==> config.mk <==
export PLATFORM = ihp-sg13g2
export DESIGN_NAME = branch_resolve_tracker
export DESIGN_NICKNAME = d
export VERILOG_FILES = /design/src/rtl/branch_resolve_tracker.sv
export SDC_FILE = /design/constraint.sdc
export NUM_CORES = 1
export LEC_CHECK = 0
export ABC_AREA = 1
export BUFFER_PORTS_ARGS = -buffer_cell sg13g2_buf_4
export CAP_MARGIN = 20
export CORE_ASPECT_RATIO = 1.2
export CORE_UTILIZATION = 60
export DETAILED_ROUTE_END_ITERATION = 8
export PLACE_DENSITY = 0.83
export SETUP_SLACK_MARGIN = 0.02
export SYNTH_ARGS = -nofsm -noshare
export SYNTH_HDL_FRONTEND = slang
export SYNTH_SLANG_ARGS = --single-unit
export TNS_END_PERCENT = 1
==> constraint.sdc <==
create_clock -name iCLOCK -period 2.8 [get_ports iCLOCK]
set_input_delay 0.56 -clock iCLOCK [delete_from_list [all_inputs] [get_ports iCLOCK]]
set_output_delay 0.56 -clock iCLOCK [all_outputs]
set_load 0.01 [all_outputs]
==> src/rtl/branch_resolve_tracker.sv <==
// Branch resolve tracker: keeps decode-time branch cache predictions in order,
// checks each execute-stage resolution against the oldest one, and drives the
// registered cache update port plus a mispredict redirect to fetch.
module branch_resolve_tracker #(
  parameter int unsigned DEPTH_N = 3
) (
  input  logic        iCLOCK,
  input  logic        iRESET_SYNC,
  input  logic        iFLUSH,
  input  logic        iPRED_STB,
  input  logic [31:0] iPRED_INST_ADDR,
  input  logic        iPRED_HIT,
  input  logic        iPRED_TAKEN,
  input  logic [31:0] iPRED_ADDR,
  output logic        oPRED_FULL,
  input  logic        iRESOLVE_STB,
  input  logic [31:0] iRESOLVE_INST_ADDR,
  input  logic        iRESOLVE_TAKEN,
  input  logic [31:0] iRESOLVE_ADDR,
  output logic        oJUMP_STB,
  output logic        oJUMP_HIT,
  output logic [31:0] oJUMP_ADDR,
  output logic [31:0] oJUMP_INST_ADDR,
  output logic        oMISS_STB,
  output logic [31:0] oMISS_ADDR,
  output logic [31:0] oSTAT_BRANCH,
  output logic [31:0] oSTAT_MISS
);

  localparam int unsigned DEPTH = 1 << DEPTH_N;
  localparam int unsigned PW    = DEPTH_N + 1;

  typedef struct packed {
    logic [31:0] inst_addr;
    logic        hit;
    logic        taken;
    logic [31:0] addr;
  } pred_t;

  pred_t          fifo_q [DEPTH];
  logic [PW-1:0]  rd_ptr_q, rd_ptr_d;
  logic [PW-1:0]  wr_ptr_q, wr_ptr_d;
  logic           full_q, full_d;

  logic           jump_stb_q, jump_hit_q;
  logic [31:0]    jump_addr_q, jump_inst_addr_q;
  logic           miss_stb_q;
  logic [31:0]    miss_addr_q;
  logic [31:0]    stat_branch_q, stat_miss_q;

  logic           empty_c;
  logic           full_c;
  pred_t          head_c;
  logic           match_c;
  logic           pred_taken_c;
  logic           miss_c;
  logic           pop_c;
  logic           push_c;
  logic           resolve_c;

  // Pointer bookkeeping, head match and mispredict detection.
  always_comb begin
    rd_ptr_d     = rd_ptr_q;
    wr_ptr_d     = wr_ptr_q;
    empty_c      = (rd_ptr_q == wr_ptr_q);
    full_c       = (rd_ptr_q[DEPTH_N] != wr_ptr_q[DEPTH_N]) &&
                   (rd_ptr_q[DEPTH_N-1:0] == wr_ptr_q[DEPTH_N-1:0]);
    head_c       = fifo_q[rd_ptr_q[DEPTH_N-1:0]];
    match_c      = iRESOLVE_STB && !empty_c && (head_c.inst_addr == iRESOLVE_INST_ADDR);
    pred_taken_c = match_c && head_c.hit && head_c.taken;
    miss_c       = iRESOLVE_STB &&
                   ((pred_taken_c != iRESOLVE_TAKEN) ||
                    (pred_taken_c && iRESOLVE_TAKEN && (head_c.addr != iRESOLVE_ADDR)));
    resolve_c    = iRESOLVE_STB && !iFLUSH;
    pop_c        = match_c && !iFLUSH;
    // A push on the wrong path (same cycle as a mispredict) is discarded.
    push_c       = iPRED_STB && (!full_c || pop_c) && !miss_c && !iFLUSH;

    if (iFLUSH) begin
      rd_ptr_d = wr_ptr_q;
    end else begin
      if (push_c) begin
        wr_ptr_d = wr_ptr_q + PW'(1);
      end
      if (miss_c) begin
        rd_ptr_d = wr_ptr_q;
      end else if (pop_c) begin
        rd_ptr_d = rd_ptr_q + PW'(1);
      end
    end

    full_d = (rd_ptr_d[DEPTH_N] != wr_ptr_d[DEPTH_N]) &&
             (rd_ptr_d[DEPTH_N-1:0] == wr_ptr_d[DEPTH_N-1:0]);
  end

  // Prediction storage; contents are don't-care while outside the pointer window.
  always_ff @(posedge iCLOCK) begin
    if (push_c && !iRESET_SYNC) begin
      fifo_q[wr_ptr_q[DEPTH_N-1:0]] <= '{inst_addr: iPRED_INST_ADDR,
                                         hit:       iPRED_HIT,
                                         taken:     iPRED_TAKEN,
                                         addr:      iPRED_ADDR};
    end
  end

  // Pointers, registered outputs and statistics counters.
  always_ff @(posedge iCLOCK) begin
    if (iRESET_SYNC) begin
      rd_ptr_q         <= '0;
      wr_ptr_q         <= '0;
      full_q           <= 1'b0;
      jump_stb_q       <= 1'b0;
      jump_hit_q       <= 1'b0;
      jump_addr_q      <= '0;
      jump_inst_addr_q <= '0;
      miss_stb_q       <= 1'b0;
      miss_addr_q      <= '0;
      stat_branch_q    <= '0;
      stat_miss_q      <= '0;
    end else begin
      rd_ptr_q   <= rd_ptr_d;
      wr_ptr_q   <= wr_ptr_d;
      full_q     <= full_d;
      jump_stb_q <= resolve_c;
      miss_stb_q <= resolve_c && miss_c;
      if (resolve_c) begin
        jump_hit_q       <= !iRESOLVE_TAKEN;
        jump_addr_q      <= iRESOLVE_ADDR;
        jump_inst_addr_q <= iRESOLVE_INST_ADDR;
        miss_addr_q      <= iRESOLVE_TAKEN ? iRESOLVE_ADDR : (iRESOLVE_INST_ADDR + 32'h4);
        stat_branch_q    <= stat_branch_q + 32'(1);
        if (miss_c) begin
          stat_miss_q <= stat_miss_q + 32'(1);
        end
      end
    end
  end

  assign oPRED_FULL      = full_q;
  assign oJUMP_STB       = jump_stb_q;
  assign oJUMP_HIT       = jump_hit_q;
  assign oJUMP_ADDR      = jump_addr_q;
  assign oJUMP_INST_ADDR = jump_inst_addr_q;
  assign oMISS_STB       = miss_stb_q;
  assign oMISS_ADDR      = miss_addr_q;
  assign oSTAT_BRANCH    = stat_branch_q;
  assign oSTAT_MISS      = stat_miss_q;

endmodule

==> ihp-sg13g2_excerpts/config.mk <==
# Some lines of ihp-sg13g2/config.mk
# A value set with ?= is a default, which the design's own settings replace.
export DONT_USE_CELLS += \
sg13g2_lgcp_1 \
sg13g2_sighold \
sg13g2_slgcp_1 \
sg13g2_dfrbp_2
export IO_PLACER_V ?= Metal2
export IO_PLACER_H ?= Metal3
export MIN_ROUTING_LAYER    ?= Metal2
export MAX_ROUTING_LAYER    ?= Metal5
==> ihp-sg13g2_excerpts/tech.lef <==
# Some lines of ihp-sg13g2/lef/sg13g2_tech.lef
LAYER Metal2
  TYPE ROUTING ;
  DIRECTION VERTICAL ;
  PITCH 0.48 ;
  WIDTH 0.20 ;
END Metal2
LAYER Metal3
  TYPE ROUTING ;
  DIRECTION HORIZONTAL ;
  PITCH 0.42 ;
  WIDTH 0.20 ;
END Metal3
LAYER Metal4
  TYPE ROUTING ;
  DIRECTION VERTICAL ;
  PITCH 0.48 ;
  WIDTH 0.20 ;
END Metal4
LAYER Metal5
  TYPE ROUTING ;
  DIRECTION HORIZONTAL ;
  PITCH 0.42 ;
  WIDTH 0.20 ;
END Metal5
# Some lines of ihp-sg13g2/lef/sg13g2_stdcell.lef
SITE CoreSite
  CLASS CORE ;
  SIZE 0.48 BY 3.78 ;
END CoreSite
==> ihp-sg13g2_excerpts/setRC.tcl <==
# Some lines of ihp-sg13g2/setRC.tcl
# Resistance in kohm and capacitance in pF, per um of wire. Final timing uses extracted values instead.
set_layer_rc -layer Metal2 -resistance 2.53519E-03 -capacitance 1.69121E-04
set_layer_rc -layer Metal3 -resistance 1.54329E-03 -capacitance 1.82832E-04
set_layer_rc -layer Metal4 -resistance 6.31424E-04 -capacitance 1.66454E-04
set_layer_rc -layer Metal5 -resistance 6.84051E-04 -capacitance 8.57431E-05
set_wire_rc -signal -resistance 2.07259E-03 -capacitance 1.73072E-04
set_wire_rc -clock -resistance 2.48603E-03 -capacitance 1.44812E-04
==> ihp-sg13g2_excerpts/cells.lib <==
/* An excerpt, not the whole library; the values are those that the flow read. Cells: for some kinds
   of gate, the type with the most instances after synthesis of the first run. Some cells of the
   worst setup path after layout of the first run are included. Delay tables are given for some arcs
   of that path, cut to the rows and columns near its slews and loads. Further tables are examples,
   with their first few index points only. Everything else is left out. */
/* ihp-sg13g2/lib/sg13g2_stdcell_typ_1p20V_25C.lib */
library (sg13g2_stdcell_typ_1p20V_25C) {
  delay_model : table_lookup;
  capacitive_load_unit (1,pf);
  leakage_power_unit : "1pW";
  time_unit : "1ns";
  voltage_unit : "1V";
  nom_temperature : 25;
  nom_voltage : 1.2;
  operating_conditions (sg13g2_stdcell_typ_1p20V_25C) {
    process : 1;
    temperature : 25;
    voltage : 1.2;
  }
  lu_table_template (TIMING_DELAY_7x7ds1) {
    variable_1 : input_net_transition;
    variable_2 : total_output_net_capacitance;
  }
  power_lut_template (passive_POWER_7x1ds1) {
    variable_1 : input_transition_time;
  }
  cell (sg13g2_a21oi_2) {
    area : 14.5152;
    pin (Y) {
      direction : "output";
      function : "!((A1*A2)+B1)";
      timing () {
        related_pin : "A1";
        timing_sense : negative_unate;
        timing_type : combinational;
        cell_rise (TIMING_DELAY_7x7ds1) {
          index_1 ("0.0186, 0.0966, 0.174");
          index_2 ("0.001, 0.0468");
          values ( \
            "0.0426892, 0.17852", \
            "0.0672979, 0.210893", \
            "0.0802396, 0.238021" \
          );
        }
      }
    }
    pin (A1) {
      direction : "input";
      capacitance : 0.00581304;
    }
    pin (A2) {
      direction : "input";
      capacitance : 0.00608028;
    }
    pin (B1) {
      direction : "input";
      capacitance : 0.00564011;
    }
  }
  cell (sg13g2_buf_4) {
    area : 14.5152;
    pin (X) {
      direction : "output";
      function : "A";
      timing () {
        related_pin : "A";
        timing_sense : positive_unate;
        timing_type : combinational;
        cell_fall (TIMING_DELAY_7x7ds1) {
          index_1 ("0.0186, 0.0966");
          index_2 ("0.001, 0.0936");
          values ( \
            "0.0624446, 0.126646", \
            "0.0998451, 0.165055" \
          );
        }
      }
    }
    pin (A) {
      direction : "input";
      capacitance : 0.00370215;
    }
  }
  cell (sg13g2_dfrbpq_1) {
    area : 48.9888;
    cell_leakage_power : 510.516;
    pin (Q) {
      direction : "output";
      function : "IQ";
    }
    pin (CLK) {
      direction : "input";
      capacitance : 0.00276968;
      internal_power () {
        rise_power (passive_POWER_7x1ds1) {
          index_1 ("0.0186, 0.0966");
          values ( \
            "0.0110468, 0.0106605" \
          );
        }
      }
    }
    pin (D) {
      direction : "input";
      capacitance : 0.00141962;
    }
    pin (RESET_B) {
      direction : "input";
      capacitance : 0.00508666;
    }
    ff (IQ,IQN) {
      clear : "RESET_B'";
      clocked_on : "CLK";
      next_state : "D";
    }
  }
  cell (sg13g2_inv_8) {
    area : 18.144;
    pin (Y) {
      direction : "output";
      function : "!(A)";
      timing () {
        related_pin : "A";
        timing_sense : negative_unate;
        timing_type : combinational;
        cell_fall (TIMING_DELAY_7x7ds1) {
          index_1 ("0.0186, 0.0966, 0.174");
          index_2 ("0.001, 0.1872, 0.312");
          values ( \
            "0.0159371, 0.0723144, 0.107146", \
            "0.0310848, 0.117886, 0.155919", \
            "0.0387197, 0.151832, 0.196554" \
          );
        }
      }
    }
    pin (A) {
      direction : "input";
      capacitance : 0.0224507;
    }
  }
  cell (sg13g2_nand2_1) {
    area : 7.2576;
    cell_leakage_power : 81.2456;
    pin (Y) {
      direction : "output";
      function : "!(A*B)";
    }
    pin (A) {
      direction : "input";
      capacitance : 0.00288593;
    }
    pin (B) {
      direction : "input";
      capacitance : 0.00297812;
    }
  }
  cell (sg13g2_nand3_1) {
    area : 9.072;
    pin (Y) {
      direction : "output";
      function : "!(A*B*C)";
      timing () {
        related_pin : "A";
        timing_sense : negative_unate;
        timing_type : combinational;
        cell_fall (TIMING_DELAY_7x7ds1) {
          index_1 ("0.0186, 0.0966");
          index_2 ("0.001, 0.0234");
          values ( \
            "0.0439296, 0.180243", \
            "0.0694206, 0.217081" \
          );
        }
      }
    }
    pin (A) {
      direction : "input";
      capacitance : 0.00287977;
    }
    pin (B) {
      direction : "input";
      capacitance : 0.00300949;
    }
    pin (C) {
      direction : "input";
      capacitance : 0.00297917;
    }
  }
  cell (sg13g2_o21ai_1) {
    area : 9.072;
    cell_leakage_power : 126.64;
    pin (Y) {
      direction : "output";
      function : "!((A1+A2)*B1)";
      timing () {
        related_pin : "A2";
        timing_sense : negative_unate;
        timing_type : combinational;
        cell_rise (TIMING_DELAY_7x7ds1) {
          index_1 ("0.0186, 0.0966");
          index_2 ("0.001, 0.0234, 0.039");
          values ( \
            "0.0584838, 0.216364, 0.323736", \
            "0.0878974, 0.251992, 0.359716" \
          );
        }
      }
    }
    pin (A1) {
      direction : "input";
      capacitance : 0.00337155;
    }
    pin (A2) {
      direction : "input";
      capacitance : 0.0033406;
    }
    pin (B1) {
      direction : "input";
      capacitance : 0.00320963;
    }
  }
}
## Cells and area after synthesis of the first run, for the excerpt's cell types

Cells by type:

| library cell | number | total area (um^2) |
|---|---|---|
| nand2_1 | 826 | 5994.8 |
| dfrbpq_1 | 700 | 34292.2 |
| o21ai_1 | 630 | 5715.4 |
| nand3_1 | 305 | 2767.0 |
| buf_4 | 73 | 1059.6 |
| a21oi_2 | 3 | 43.5 |
| other types (30) | 1323 | 12878.0 |
| all cells | 3860 | 62750.5 |

## Cell delays on the worst setup path of the routed design of the first run

Loads are pin plus wire capacitance. Wire resistance can move a delay away from a plain table lookup.

- Kind: register -> register
- Clock arrival at the launching flip-flop: 0.3341 ns

Arc by arc:

| library cell | arc | transitions | input wire delay (ns) | input slew (ns) | fanout | load (pF) | cell delay (ns) |
|---|---|---|---|---|---|---|---|
| dfrbpq_2 | CLK -> Q | rise -> rise | 0.0000 | 0.0265 | 2 | 0.0138 | 0.1912 |
| buf_8 | A -> X | rise -> rise | 0.0002 | 0.0414 | 5 | 0.0674 | 0.0917 |
| inv_8 | A -> Y | rise -> fall | 0.0028 | 0.0462 | 3 | 0.0468 | 0.0375 |
| buf_16 | A -> X | fall -> fall | 0.0007 | 0.0279 | 6 | 0.0496 | 0.0758 |
| buf_8 | A -> X | fall -> fall | 0.0016 | 0.0251 | 7 | 0.0574 | 0.0850 |
| buf_2 | A -> X | fall -> fall | 0.0012 | 0.0361 | 3 | 0.0129 | 0.0853 |
| nand2b_1 | B -> Y | fall -> rise | 0.0001 | 0.0324 | 1 | 0.0099 | 0.0574 |
| nand3_1 | A -> Y | rise -> fall | 0.0002 | 0.0543 | 1 | 0.0064 | 0.0900 |
| nand3_1 | C -> Y | fall -> rise | 0.0000 | 0.0794 | 2 | 0.0180 | 0.1118 |
| buf_1 | A -> X | rise -> rise | 0.0004 | 0.0973 | 1 | 0.0066 | 0.0996 |
| buf_1 | A -> X | rise -> rise | 0.0001 | 0.0382 | 1 | 0.0037 | 0.0659 |
| buf_1 | A -> X | rise -> rise | 0.0000 | 0.0255 | 1 | 0.0051 | 0.0647 |
| [8 not listed] | n/a | n/a | n/a | n/a | n/a | n/a | n/a |
| inv_2 | A -> Y | rise -> fall | 0.0001 | 0.1081 | 2 | 0.0097 | 0.0520 |
| a21oi_2 | A1 -> Y | fall -> rise | 0.0001 | 0.0348 | 2 | 0.0101 | 0.0750 |
| nand3_1 | B -> Y | rise -> fall | 0.0001 | 0.0687 | 3 | 0.0107 | 0.1311 |
| buf_1 | A -> X | fall -> fall | 0.0001 | 0.1112 | 1 | 0.0072 | 0.1050 |
| nor2_2 | B -> Y | fall -> rise | 0.0001 | 0.0339 | 1 | 0.0079 | 0.0570 |
| nand2_2 | A -> Y | rise -> fall | 0.0001 | 0.0548 | 3 | 0.0142 | 0.0692 |
| inv_2 | A -> Y | fall -> rise | 0.0001 | 0.0631 | 2 | 0.0130 | 0.0482 |
| nand2_1 | A -> Y | rise -> fall | 0.0001 | 0.0401 | 2 | 0.0081 | 0.0677 |
| buf_4 | A -> X | fall -> fall | 0.0000 | 0.0811 | 3 | 0.0430 | 0.1215 |
| buf_16 | A -> X | fall -> fall | 0.0011 | 0.0475 | 8 | 0.0641 | 0.0877 |
| buf_1 | A -> X | fall -> fall | 0.0008 | 0.0280 | 3 | 0.0149 | 0.0909 |
| o21ai_1 | A2 -> Y | fall -> rise | 0.0002 | 0.0545 | 1 | 0.0131 | 0.1588 |

- Arrival: 3.1346 ns
- Required time: 2.9771 ns
- Slack: -0.1574 ns

==> qor.csv, run 1 <==
stage,metric,value,unit
worst_setup_path,cp_data_required_time,2980,ps
sta,hold_viol,0,
floorplanning,start_util,60.57,%
drt,viasPerCell,6.182,
sta,drv_fanout,1,
sta,fin_crit_sh,105.6,%
final_layout,drive_gt1_share,17.45,%
status,violations,"max-fanout violations, negative setup slack",
sta,rsz0062_at_grt,yes,
pwr,ir_worst_vdd,0.01882,V
final_layout,synthToLayoutAreaGrowth,30.78,%
clock_tree,cts_tree,done,
drt,antenna_left,0,
logic_synthesis,synth_cells,3860,
drt,detail_route.iter0.violations,2591,
placement,portBuffers,299,
worst_setup_path,crit_slowest_cell,dfrbpq_2,
logic_synthesis,ys.flop_type,dfrbpq_1,
pwr,intPower,0.02112,W
placement,hpwlAfterDp,113.7,mm
logic_synthesis,synth_area_per_cell,16.26,um2
final_layout,fin_util,79.21,%
final_layout,nFillCells,3840,
logic_synthesis,synth_area,62750,um2
global_route,grt_pass1_vias,30090,
pwr,power.share.clock,34.8,%
sta,setup_slack,-157.4,ps
drt,route.detailed.drc,0,
worst_setup_path,cpPeakStageDelay,190,ps
pwr,pwr-share-seq,56.8,%
floorplanning,fp.dieH,389.3,um
floorplanning,num_rows,93,
logic_synthesis,yosysSeqAreaShare,54.65,%
sta,fmax,338.1,MHz
floorplanning,tap_cells,0,
worst_setup_path,path_delay_family,simple AND/OR/NAND/NOR gates,
global_route,overflow,0,
clock_tree,htree_levels,4,
final_layout,multi_input_area,23500,um2
floorplanning,die_area,128500,um2
worst_setup_path,crit_top_cell,buf_1,
clock_tree,clock_latency,340,ps
placement,gp_congestion,0.5205,
drt,route.vias.total,32480,
clock_tree,clock-sinks,700,
clock_tree,clk_pin_slew,30,ps
sta,slew_violations,0,
drt,wl_metal2,76.90,mm
floorplanning,die_x,330.2,um
global_route,track_usage,14.73,%
pwr,power_leakage,2054,nW
worst_setup_path,crit_type,reg -> reg,
floorplanning,io_pins,300,
sta,period_minus_slack,2957,ps
pwr,switching_share,17.96,%
sta,slew-limit-headroom,85.60,%
global_route,grt_pass1_wl,223.6,mm
worst_setup_path,endpoint_kind,flip-flop,
sta,whs,281.8,ps
global_route,antenna_found_initial,0,
sta,setup_viol,479,
worst_setup_path,crit_fanout,8,
drt,dr.pass1.iters,5,
sta,fin_skew,12.35,ps
floorplanning,coreArea,103600,um2
clock_tree,cts_buffers,105,
worst_setup_path,worst-path-buf-inv,14,
job,max-cap-violations,0,
placement,dp_cells,5103,
final_layout,fin_nets,5383,
logic_synthesis,ys_seq_elements,700,
clock_tree,cts.path.max_buffers,3,
worst_setup_path,arrival,3130,ps
logic_synthesis,synth_warnings,1,
worst_setup_path,startpoint_type,flip-flop,
clock_tree,cts-root-buf,buf_16,
status,status,"complete, but fails checks",
pwr,p_per_area,313.7,nW/um2
sta,worst_pin_slew,361.2,ps
final_layout,instances_no_fill,5254,
pwr,combinationalPowerShare,8.5,%
pwr,power.switching,0.004625,W
clock_tree,cts_hold_buffers,0,
logic_synthesis,synthDistinctLibCells,36,
final_layout,antenna_cells,0,
final_layout,seqCellArea,34300,um2
min_path,hold_class,reg -> reg,
drt,wl_metal3,69.62,mm
drt,wire_per_inst,30.47,um
global_route,grt_max_degree,17,
drt,wl,160.1,mm
drt,wl_metal4,13.17,mm
-- final cells by class --
type                            instances  area share, %
Clock buffer                          113          6.246
Clock inverter                          1        0.01327
Inverter                              217          1.508
Multi-Input combinational cell       2658          28.64
Sequential cell                       700          41.79
Tie cell                              700          6.190
Timing Repair Buffer                  865          15.62
-- tightest hold or removal path, cell delays in order (launching register included) --
cell	delay, ps
dfrbpq_1	170
nand2_1	40
o21ai_1	40
-- timing repair --
action / CTS / global route
setup buffers: 17 / 23
pin swaps: 14 / 53
setup endpoints to repair: 512 / 569
gates resized for setup: 41 / 235
-- sequential cells by signal (all words and copies together), names as in the netlist --
signal / cells
oJUMP_STB: 1
oMISS_ADDR: 32
oSTAT_MISS: 32
oMISS_STB: 1
fifo_q: 528
oPRED_FULL: 1
oJUMP_INST_ADDR: 32
wr_ptr_q: 4
oJUMP_HIT: 1
rd_ptr_q: 4
oSTAT_BRANCH: 32
oJUMP_ADDR: 32
-- cell usage after synthesis, types with 2 or more instances --
cell      count  area, um2
nand2_1     826       5995
dfrbpq_1    700      34290
o21ai_1     630       5715
nand3_1     305       2767
a21oi_1     249       2259
nand2b_1    226       2050
inv_1       204       1110
nor2_1      127      921.7
buf_8        82       1934
buf_4        73       1060
buf_2        66      598.8
a22oi_1      63      683.5
buf_1        61      442.7
nor3_1       58      526.2
xnor2_1      38      551.6
nand2_2      19      206.8
nand4_1      17      185.1
nor2b_1      16      145.2
nor3_2       15      244.9
nor2_2       12      130.6
inv_2        10      72.58
and2_1        9      81.65
xor2_1        9      130.6
nor2b_2       7      88.91
a21o_1        6      76.20
nand3b_1      6      76.20
nor4_1        6      65.32
and3_1        4      50.80
a21oi_2       3      43.55
a221oi_1      3      43.55
inv_4         3      32.66
buf_16        2      90.72
nor4_2        2      43.55
-- worst paths after layout --
kind                                from  slack, ps                 endpoint  depth (start not counted)
hold reg to reg   fifo_q[5][5]$_DFFE_PP_        280   fifo_q[5][5]$_DFFE_PP_                          2
setup reg to reg  rd_ptr_q[0]$_SDFF_PP0_       -160  fifo_q[1][61]$_DFFE_PP_                         31
hold / removal    fifo_q[5][5]$_DFFE_PP_        280   fifo_q[5][5]$_DFFE_PP_                          2
setup / recovery  rd_ptr_q[0]$_SDFF_PP0_       -160  fifo_q[1][61]$_DFFE_PP_                         31
-- power by group through the flow --
stage | registers (W) | clock network, W | logic (W)
2_1_floorplan | 0.0146 | 0 | 0.00120
3_3_place_gp | 0.0147 | 0 | 0.00189
3_5_place_dp | 0.0147 | 0 | 0.00194
4_1_cts | 0.0146 | 0.00886 | 0.00199
5_1_grt | 0.0146 | 0.00924 | 0.00237
6_report | 0.0146 | 0.00895 | 0.00218
-- stage by stage --
step | instance area, um2 | worst slack, ps | setup TNS (ps) | total power (W)
after floorplan | 67830 | 249.0 | 0 | 0.01583
after global placement | 74590 | -81.30 | -8526 | 0.01656
after detailed placement | 74590 | -121.7 | -23020 | 0.01662
after CTS | 80060 | -0.5209 | -0.5209 | 0.02544
after global routing | 82070 | -319.8 | -111840 | 0.02626
final | 82070 | -157.4 | -31360 | 0.02575
-- metal layers --
metal / part of all wire (%) / track usage, % / up-vias
Metal5: 0.24 / 0.02955 / -
Metal4: 8.2 / 0.5030 / 42
Metal3: 43 / 23.61 / 1833
Metal2: 48 / 35.77 / 15130
Metal1: - / - / 15470
-- logic make-up after synthesis --
group                     synth area share, %
and+or+nand+nor                         21.68
AOI/OAI and AO/OA                       14.06
DFF                                     54.65
buffers and inverters                   8.512
xor gates and xnor gates                1.087
other                                 0.01157
-- layout by cell type, fill, tap and decap left out, drive strengths merged --
cell type	instances
a21o	6
a21oi	252
a221oi	3
a22oi	63
and2	9
and3	5
and4	1
buf	978
dfrbpq	700
inv	218
nand2	845
nand2b	226
nand3	305
nand3b	6
nand4	17
nor2	139
nor2b	23
nor3	73
nor4	8
o21ai	630
tiehi	700
xnor2	38
xor2	9
Note: power is estimated with default switching activity, not from simulation.
==> run 2, diff against run 1 <==
Settings changed: CELL_PAD_IN_SITES_DETAIL_PLACEMENT from default to 0, CELL_PAD_IN_SITES_GLOBAL_PLACEMENT from default to 1, CORE_UTILIZATION 60 to 52, PLACE_DENSITY 0.83 to default, PLACE_DENSITY_LB_ADDON from default to 0.1.
Clock period 2.8 ns to 3.54 ns, I/O delays scaled along.
==> run 2 against run 1 <==
  * Core utilization shrank 15 points
  * Cell count shrank 2.6%
  * Largest cell class unchanged
  * Combinational power shrank 31%
  * The run ends with max-fanout violations unresolved
  * Critical path depth shrank 6
==> qor.csv, run 2 (same netlist as run 1, synthesis figures left out) <==
stage,metric,value,unit
global_route,track_usage,12.66,%
pwr,pwr-share-seq,57.4,%
sta,drv_fanout,1,
placement,portBuffers,299,
final_layout,fin_area,76690,um2
placement,gp_congestion,0.4710,
worst_setup_path,cp_data_required_time,3740,ps
worst_setup_path,arrival,3390,ps
floorplanning,tap_cells,0,
final_layout,synthToLayoutAreaGrowth,22.21,%
status,violations,max-fanout violations,
min_path,hold_class,reg -> reg,
floorplanning,die_area,146300,um2
floorplanning,io_pins,300,
sta,rsz0062_at_grt,no,
clock_tree,clock_latency,350,ps
job,max-cap-violations,0,
final_layout,drive_gt1_share,11.00,%
sta,hold_viol,0,
drt,wl,145.8,mm
floorplanning,fp.dieH,415.5,um
drt,route.vias.total,28830,
pwr,intPower,0.01659,W
sta,whs,282.9,ps
placement,hpwlAfterDp,114.8,mm
clock_tree,cts_hold_buffers,0,
drt,antenna_left,0,
status,status,"complete, but fails checks",
sta,fin_crit_sh,89.87,%
floorplanning,die_x,352.1,um
final_layout,antenna_cells,0,
final_layout,final_cell_mix,"nand2_1 (825), dfrbpq_1 (700), tiehi (700)",
sta,slew_violations,0,
final_layout,seqCellArea,34290,um2
drt,dr.pass1.iters,5,
pwr,power_leakage,3121,nW
floorplanning,coreArea,119800,um2
sta,worst_pin_slew,448.5,ps
worst_setup_path,endpoint_kind,flip-flop,
final_layout,multi_input_area,23150,um2
worst_setup_path,crit_fanout,8,
pwr,p_per_area,261.9,nW/um2
global_route,grt_max_degree,17,
worst_setup_path,crit_type,reg -> reg,
global_route,antenna_found_initial,0,
clock_tree,cts_buffers,105,
final_layout,nFillCells,6183,
clock_tree,clock-sinks,700,
pwr,power,0.02009,W
pwr,switching_share,17.41,%
sta,slew-limit-headroom,82.11,%
clock_tree,cts-root-buf,buf_16,
floorplanning,num_rows,100,
sta,fin_skew,10.18,ps
clock_tree,cts_tree,done,
final_layout,layout_commonest_cell,nand2_1,
drt,route.detailed.drc,0,
placement,postPlaceCellArea,71490,um2
drt,wire_per_inst,28.50,um
global_route,grt_pass1_vias,28820,
worst_setup_path,regToRegSetupSlack,360,ps
clock_tree,cts.path.max_buffers,3,
sta,fmax,314.3,MHz
floorplanning,start_util,52.40,%
global_route,overflow,0,
pwr,combinationalPowerShare,7.5,%
sta,period_minus_slack,3181,ps
pwr,ir_worst_vdd,0.01230,V
worst_setup_path,startpoint_type,flip-flop,
sta,fin_setup_tns,0,ps
final_layout,fin_nets,5246,
final_layout,largest_register_ffs,528,
clock_tree,clk_pin_slew,20,ps
sta,setup_viol,0,
drt,detail_route.iter0.violations,1427,
pwr,power.switching,0.003497,W
drt,viasPerCell,5.635,
pwr,power.share.clock,35.1,%
global_route,grt_pass1_wl,212.9,mm
clock_tree,htree_levels,4,
-- run 2: final timing paths --
check                                        startpoint                      end  cells after the start
worst max register to register   rd_ptr_q[1]$_SDFF_PP0_  fifo_q[1][15]$_DFFE_PP_                     25
worst min register to register  fifo_q[5][35]$_DFFE_PP_  fifo_q[5][35]$_DFFE_PP_                      2
worst max-delay path             rd_ptr_q[1]$_SDFF_PP0_  fifo_q[1][15]$_DFFE_PP_                     25
worst min-delay path            fifo_q[5][35]$_DFFE_PP_  fifo_q[5][35]$_DFFE_PP_                      2
-- run 2: metrics by stage --
step	utilization [%]	instances	setup WS [ps]
floorplan	-	4559	841.0
global placement	59.70	5002	185.2
detailed placement	59.70	5002	141.0
CTS	63.99	5116	140.1
global route	64.04	5117	19.45
finish	64.04	5117	358.7
-- run 2: layout make-up --
class	instances	share of cell area, %
clock buffers	113	6.684
clock inverters	1	0.01420
inverters	217	1.585
multi-input cells	2658	30.18
flip-flops and latches	700	44.72
tie cells	700	6.625
repair buffers	728	10.19
-- run 2: power groups by stage --
stage / combinational [W] / clock, W / sequential, W
after detailed placement: 0.00148 / 0 / 0.0116
after floorplan: 0.000952 / 0 / 0.0116
after global placement: 0.00147 / 0 / 0.0116
after CTS: 0.00149 / 0.00707 / 0.0115
final: 0.00151 / 0.00705 / 0.0115
after global routing: 0.00168 / 0.00734 / 0.0116
-- run 2: what timing repair did --
item,CTS,global route
endpoints found under the setup margin,0,470
gates resized for setup,0,14
setup buffers,0,1
-- run 2: critical path, stage by stage (launching register included) --
cell and delay (ps):
dfrbpq_1 230, inv_4 70, nor2_2 140, buf_2 210, buf_1 190, a21oi_1 90
nand3_1 60, nand2_1 120, nand2_1 60, nor2b_1 100, nand2_1 90, nor2_1 110
nor2b_1 120, nand2_1 100, nor3_2 140, inv_2 60, a21oi_2 80, nand3_1 160
nor2_1 100, nand2_2 70, inv_1 50, nand2_1 120, buf_4 150, buf_2 120
buf_1 160, o21ai_1 130
-- run 2: routing by layer --
layer | global-route usage [%] | vias to the layer above | wire [um] | share of wire (%)
Metal1 | - | 15190 | - | -
Metal2 | 28.39 | 13160 | 70410 | 48
Metal3 | 22.55 | 473 | 71600 | 49
Metal4 | 0.08592 | 13 | 3737 | 2.6
Metal5 | 0 | - | 95 | 0.065
==> run 3, diff against run 2 <==
Settings changed: BUFFER_PORTS_ARGS -buffer_cell sg13g2_buf_4 to default, CORE_UTILIZATION 52 to 54, DONT_BUFFER_PORTS from default to 1.
==> run 3 against run 2 <==
  * The flow still finishes with violations (max-fanout violations)
  * Sequential power is essentially flat
  * First-iteration DRC count rose by 7.7%
  * Core utilization shrank 0.99 points
  * Fmax decreased by 4.2%
  * Die area decreased by 3.4%
  * Critical endpoint is now fifo_q[7][14]$_DFFE_PP_
  * Clock power hardly changed
  * Largest power group unchanged
  * Routed wire length fell by 0.76%
  * Highest routed layer unchanged
  * Design area is 5.4% lower
  * Critical path depth decreased by 2
  * Global-route usage rose by 0.42 points
  * Hold slack worse by 0.70 ps
==> qor.csv, run 3 (same netlist as run 1, synthesis figures left out) <==
stage,metric,value,unit
sta,fin_crit_sh,93.81,%
sta,hold_viol,0,
drt,dr.pass1.iters,5,
placement,pre_cts_ws,-120.6,ps
floorplanning,coreArea,115000,um2
pwr,ir_worst_vdd,0.01048,V
drt,antenna_left,0,
sta,fmax,301.1,MHz
final_layout,drive_gt1_share,6.460,%
worst_setup_path,crit_chain,"inv_4, nor2_2, buf_8, buf_8, buf_1, a22oi_1, a21oi_1, a21oi_1, xnor2_1, nand3_1, nor3_1, nor2b_2, nand2_1, nand3_1, buf_1, nand4_1, nor2_2, nand2_1, buf_8, buf_2, buf_1, nand2_1, o21ai_1",
drt,wl_metal2,69.46,mm
status,status,"complete, but fails checks",
clock_tree,htree_levels,4,
drt,wl_metal3,71.29,mm
worst_setup_path,crit_type,reg -> reg,
pwr,power_leakage,3025,nW
sta,worst_pin_slew,557.3,ps
floorplanning,die_x,346.2,um
sta,setup_viol,0,
floorplanning,num_rows,98,
placement,postPlaceCellArea,67300,um2
sta,rsz0062_at_grt,yes,
floorplanning,die_area,141400,um2
drt,wl,144.7,mm
global_route,grt_pass1_vias,27750,
clock_tree,clock_latency,350,ps
worst_setup_path,cp_data_required_time,3750,ps
worst_setup_path,path_delay_family,simple AND/OR/NAND/NOR gates,
min_path,hold_class,reg -> reg,
sta,slew_violations,0,
final_layout,final_cell_mix,"nand2_1 (824), dfrbpq_1 (700), tiehi (700)",
floorplanning,fp.dieH,408.4,um
worst_setup_path,cpPeakStageDelay,280,ps
job,max-cap-violations,0,
sta,slew-limit-headroom,77.77,%
global_route,grt_max_degree,97,
worst_setup_path,endpoint_kind,flip-flop,
drt,viasPerCell,5.813,
drt,route.vias.total,27990,
clock_tree,cts_buffers,105,
worst_setup_path,crit_slowest_cell,nand3_1,
placement,portBuffers,0,
worst_setup_path,crit_fanout,8,
final_layout,fin_area,72530,um2
drt,detail_route.iter0.violations,1537,
clock_tree,clk_pin_slew,20,ps
global_route,antenna_found_initial,0,
placement,hpwlAfterDp,113.3,mm
floorplanning,io_pins,300,
sta,period_minus_slack,3321,ps
global_route,overflow,0,
final_layout,largest_register_ffs,528,
worst_setup_path,arrival,3530,ps
sta,fin_setup_tns,0,ps
status,violations,max-fanout violations,
sta,drv_fanout,1,
clock_tree,cts_hold_buffers,0,
drt,route.detailed.drc,0,
final_layout,instances_no_fill,4814,
placement,gp_congestion,0.6145,
final_layout,layout_commonest_cell,nand2_1,
global_route,track_usage,13.08,%
global_route,grt_pass1_wl,211.6,mm
clock_tree,clock-sinks,700,
clock_tree,cts-root-buf,buf_16,
floorplanning,tap_cells,0,
floorplanning,start_util,54.55,%
final_layout,synthToLayoutAreaGrowth,15.59,%
final_layout,fin_nets,4943,
clock_tree,cts.path.max_buffers,3,
worst_setup_path,startpoint_type,flip-flop,
placement,dp_cells,4696,
final_layout,fin_util,63.05,%
sta,fin_skew,15.72,ps
sta,setup_slack,219.1,ps
worst_setup_path,worst-path-buf-inv,8,
clock_tree,cts_tree,done,
drt,wire_per_inst,30.06,um
final_layout,antenna_cells,0,
pwr,p_per_area,274.3,nW/um2
drt,wl_metal4,3.916,mm
## run 3: cell count changes in the layout (fill, tap and decap cells not counted), sizes merged
| cell | change |
|---|---|
| buf | -303 |
## run 3: final timing paths
check,from,endpoint,slack (ps),cells past startpoint
worst min register to register,fifo_q[5][47]$_DFFE_PP_,fifo_q[5][47]$_DFFE_PP_,280,2
worst min-delay path,fifo_q[5][47]$_DFFE_PP_,fifo_q[5][47]$_DFFE_PP_,280,2
worst max register to register,rd_ptr_q[1]$_SDFF_PP0_,fifo_q[7][14]$_DFFE_PP_,220,23
worst max-delay path,rd_ptr_q[1]$_SDFF_PP0_,fifo_q[7][14]$_DFFE_PP_,220,23
## run 3: area by class of cell
cell class / instances / area, um2
fill: 5981 / 42510
clock buffer: 113 / 5126
inverter: 217 / 1216
timing repair buffer: 425 / 3687
clock inverter: 1 / 10.89
sequential: 700 / 34290
tie: 700 / 5080
multi-input combinational: 2658 / 23120
## run 3: through the flow
step | total power, W | hold slack [ps]
floorplan | 0.01252 | 264.5
CTS | 0.01989 | 286.2
finish | 0.01989 | 282.2
detailed placement | 0.01291 | 278.4
global route | 0.02038 | 292.7
global placement | 0.01288 | 274.2
## run 3: worst register-to-register path: stages (launching register included)
cell	delay (ps)
dfrbpq_1	250
inv_4	60
nor2_2	170
buf_8	150
buf_8	100
buf_1	140
a22oi_1	100
a21oi_1	80
a21oi_1	60
xnor2_1	240
nand3_1	290
nor3_1	160
nor2b_2	200
nand2_1	80
nand3_1	70
buf_1	100
nand4_1	140
nor2_2	150
nand2_1	110
buf_8	110
buf_2	130
buf_1	160
nand2_1	80
o21ai_1	60
## run 3: what timing repair did
item / CTS / global route
gates resized for setup: 1 / 32
cloned: 0 / 0
setup buffers: 0 / 4
pin swaps: 0 / 3
setup endpoints to repair: 65 / 514
## run 3: routing by layer
layer,vias to the layer above,part of all wire [%],GRT usage [%]
Metal5,-,0.039,0
Metal4,6,2.7,0.08995
Metal3,549,49,23.20
Metal2,12840,48,29.54
Metal1,14590,-,-
## run 3: where the power goes
part,total (W),switching [W],internal (W)
clock network,0.00704,0.00241,0.00463
registers,0.0116,0.000207,0.0114
logic,0.00128,0.000817,0.000461
total,0.0199,0.00343,0.0165
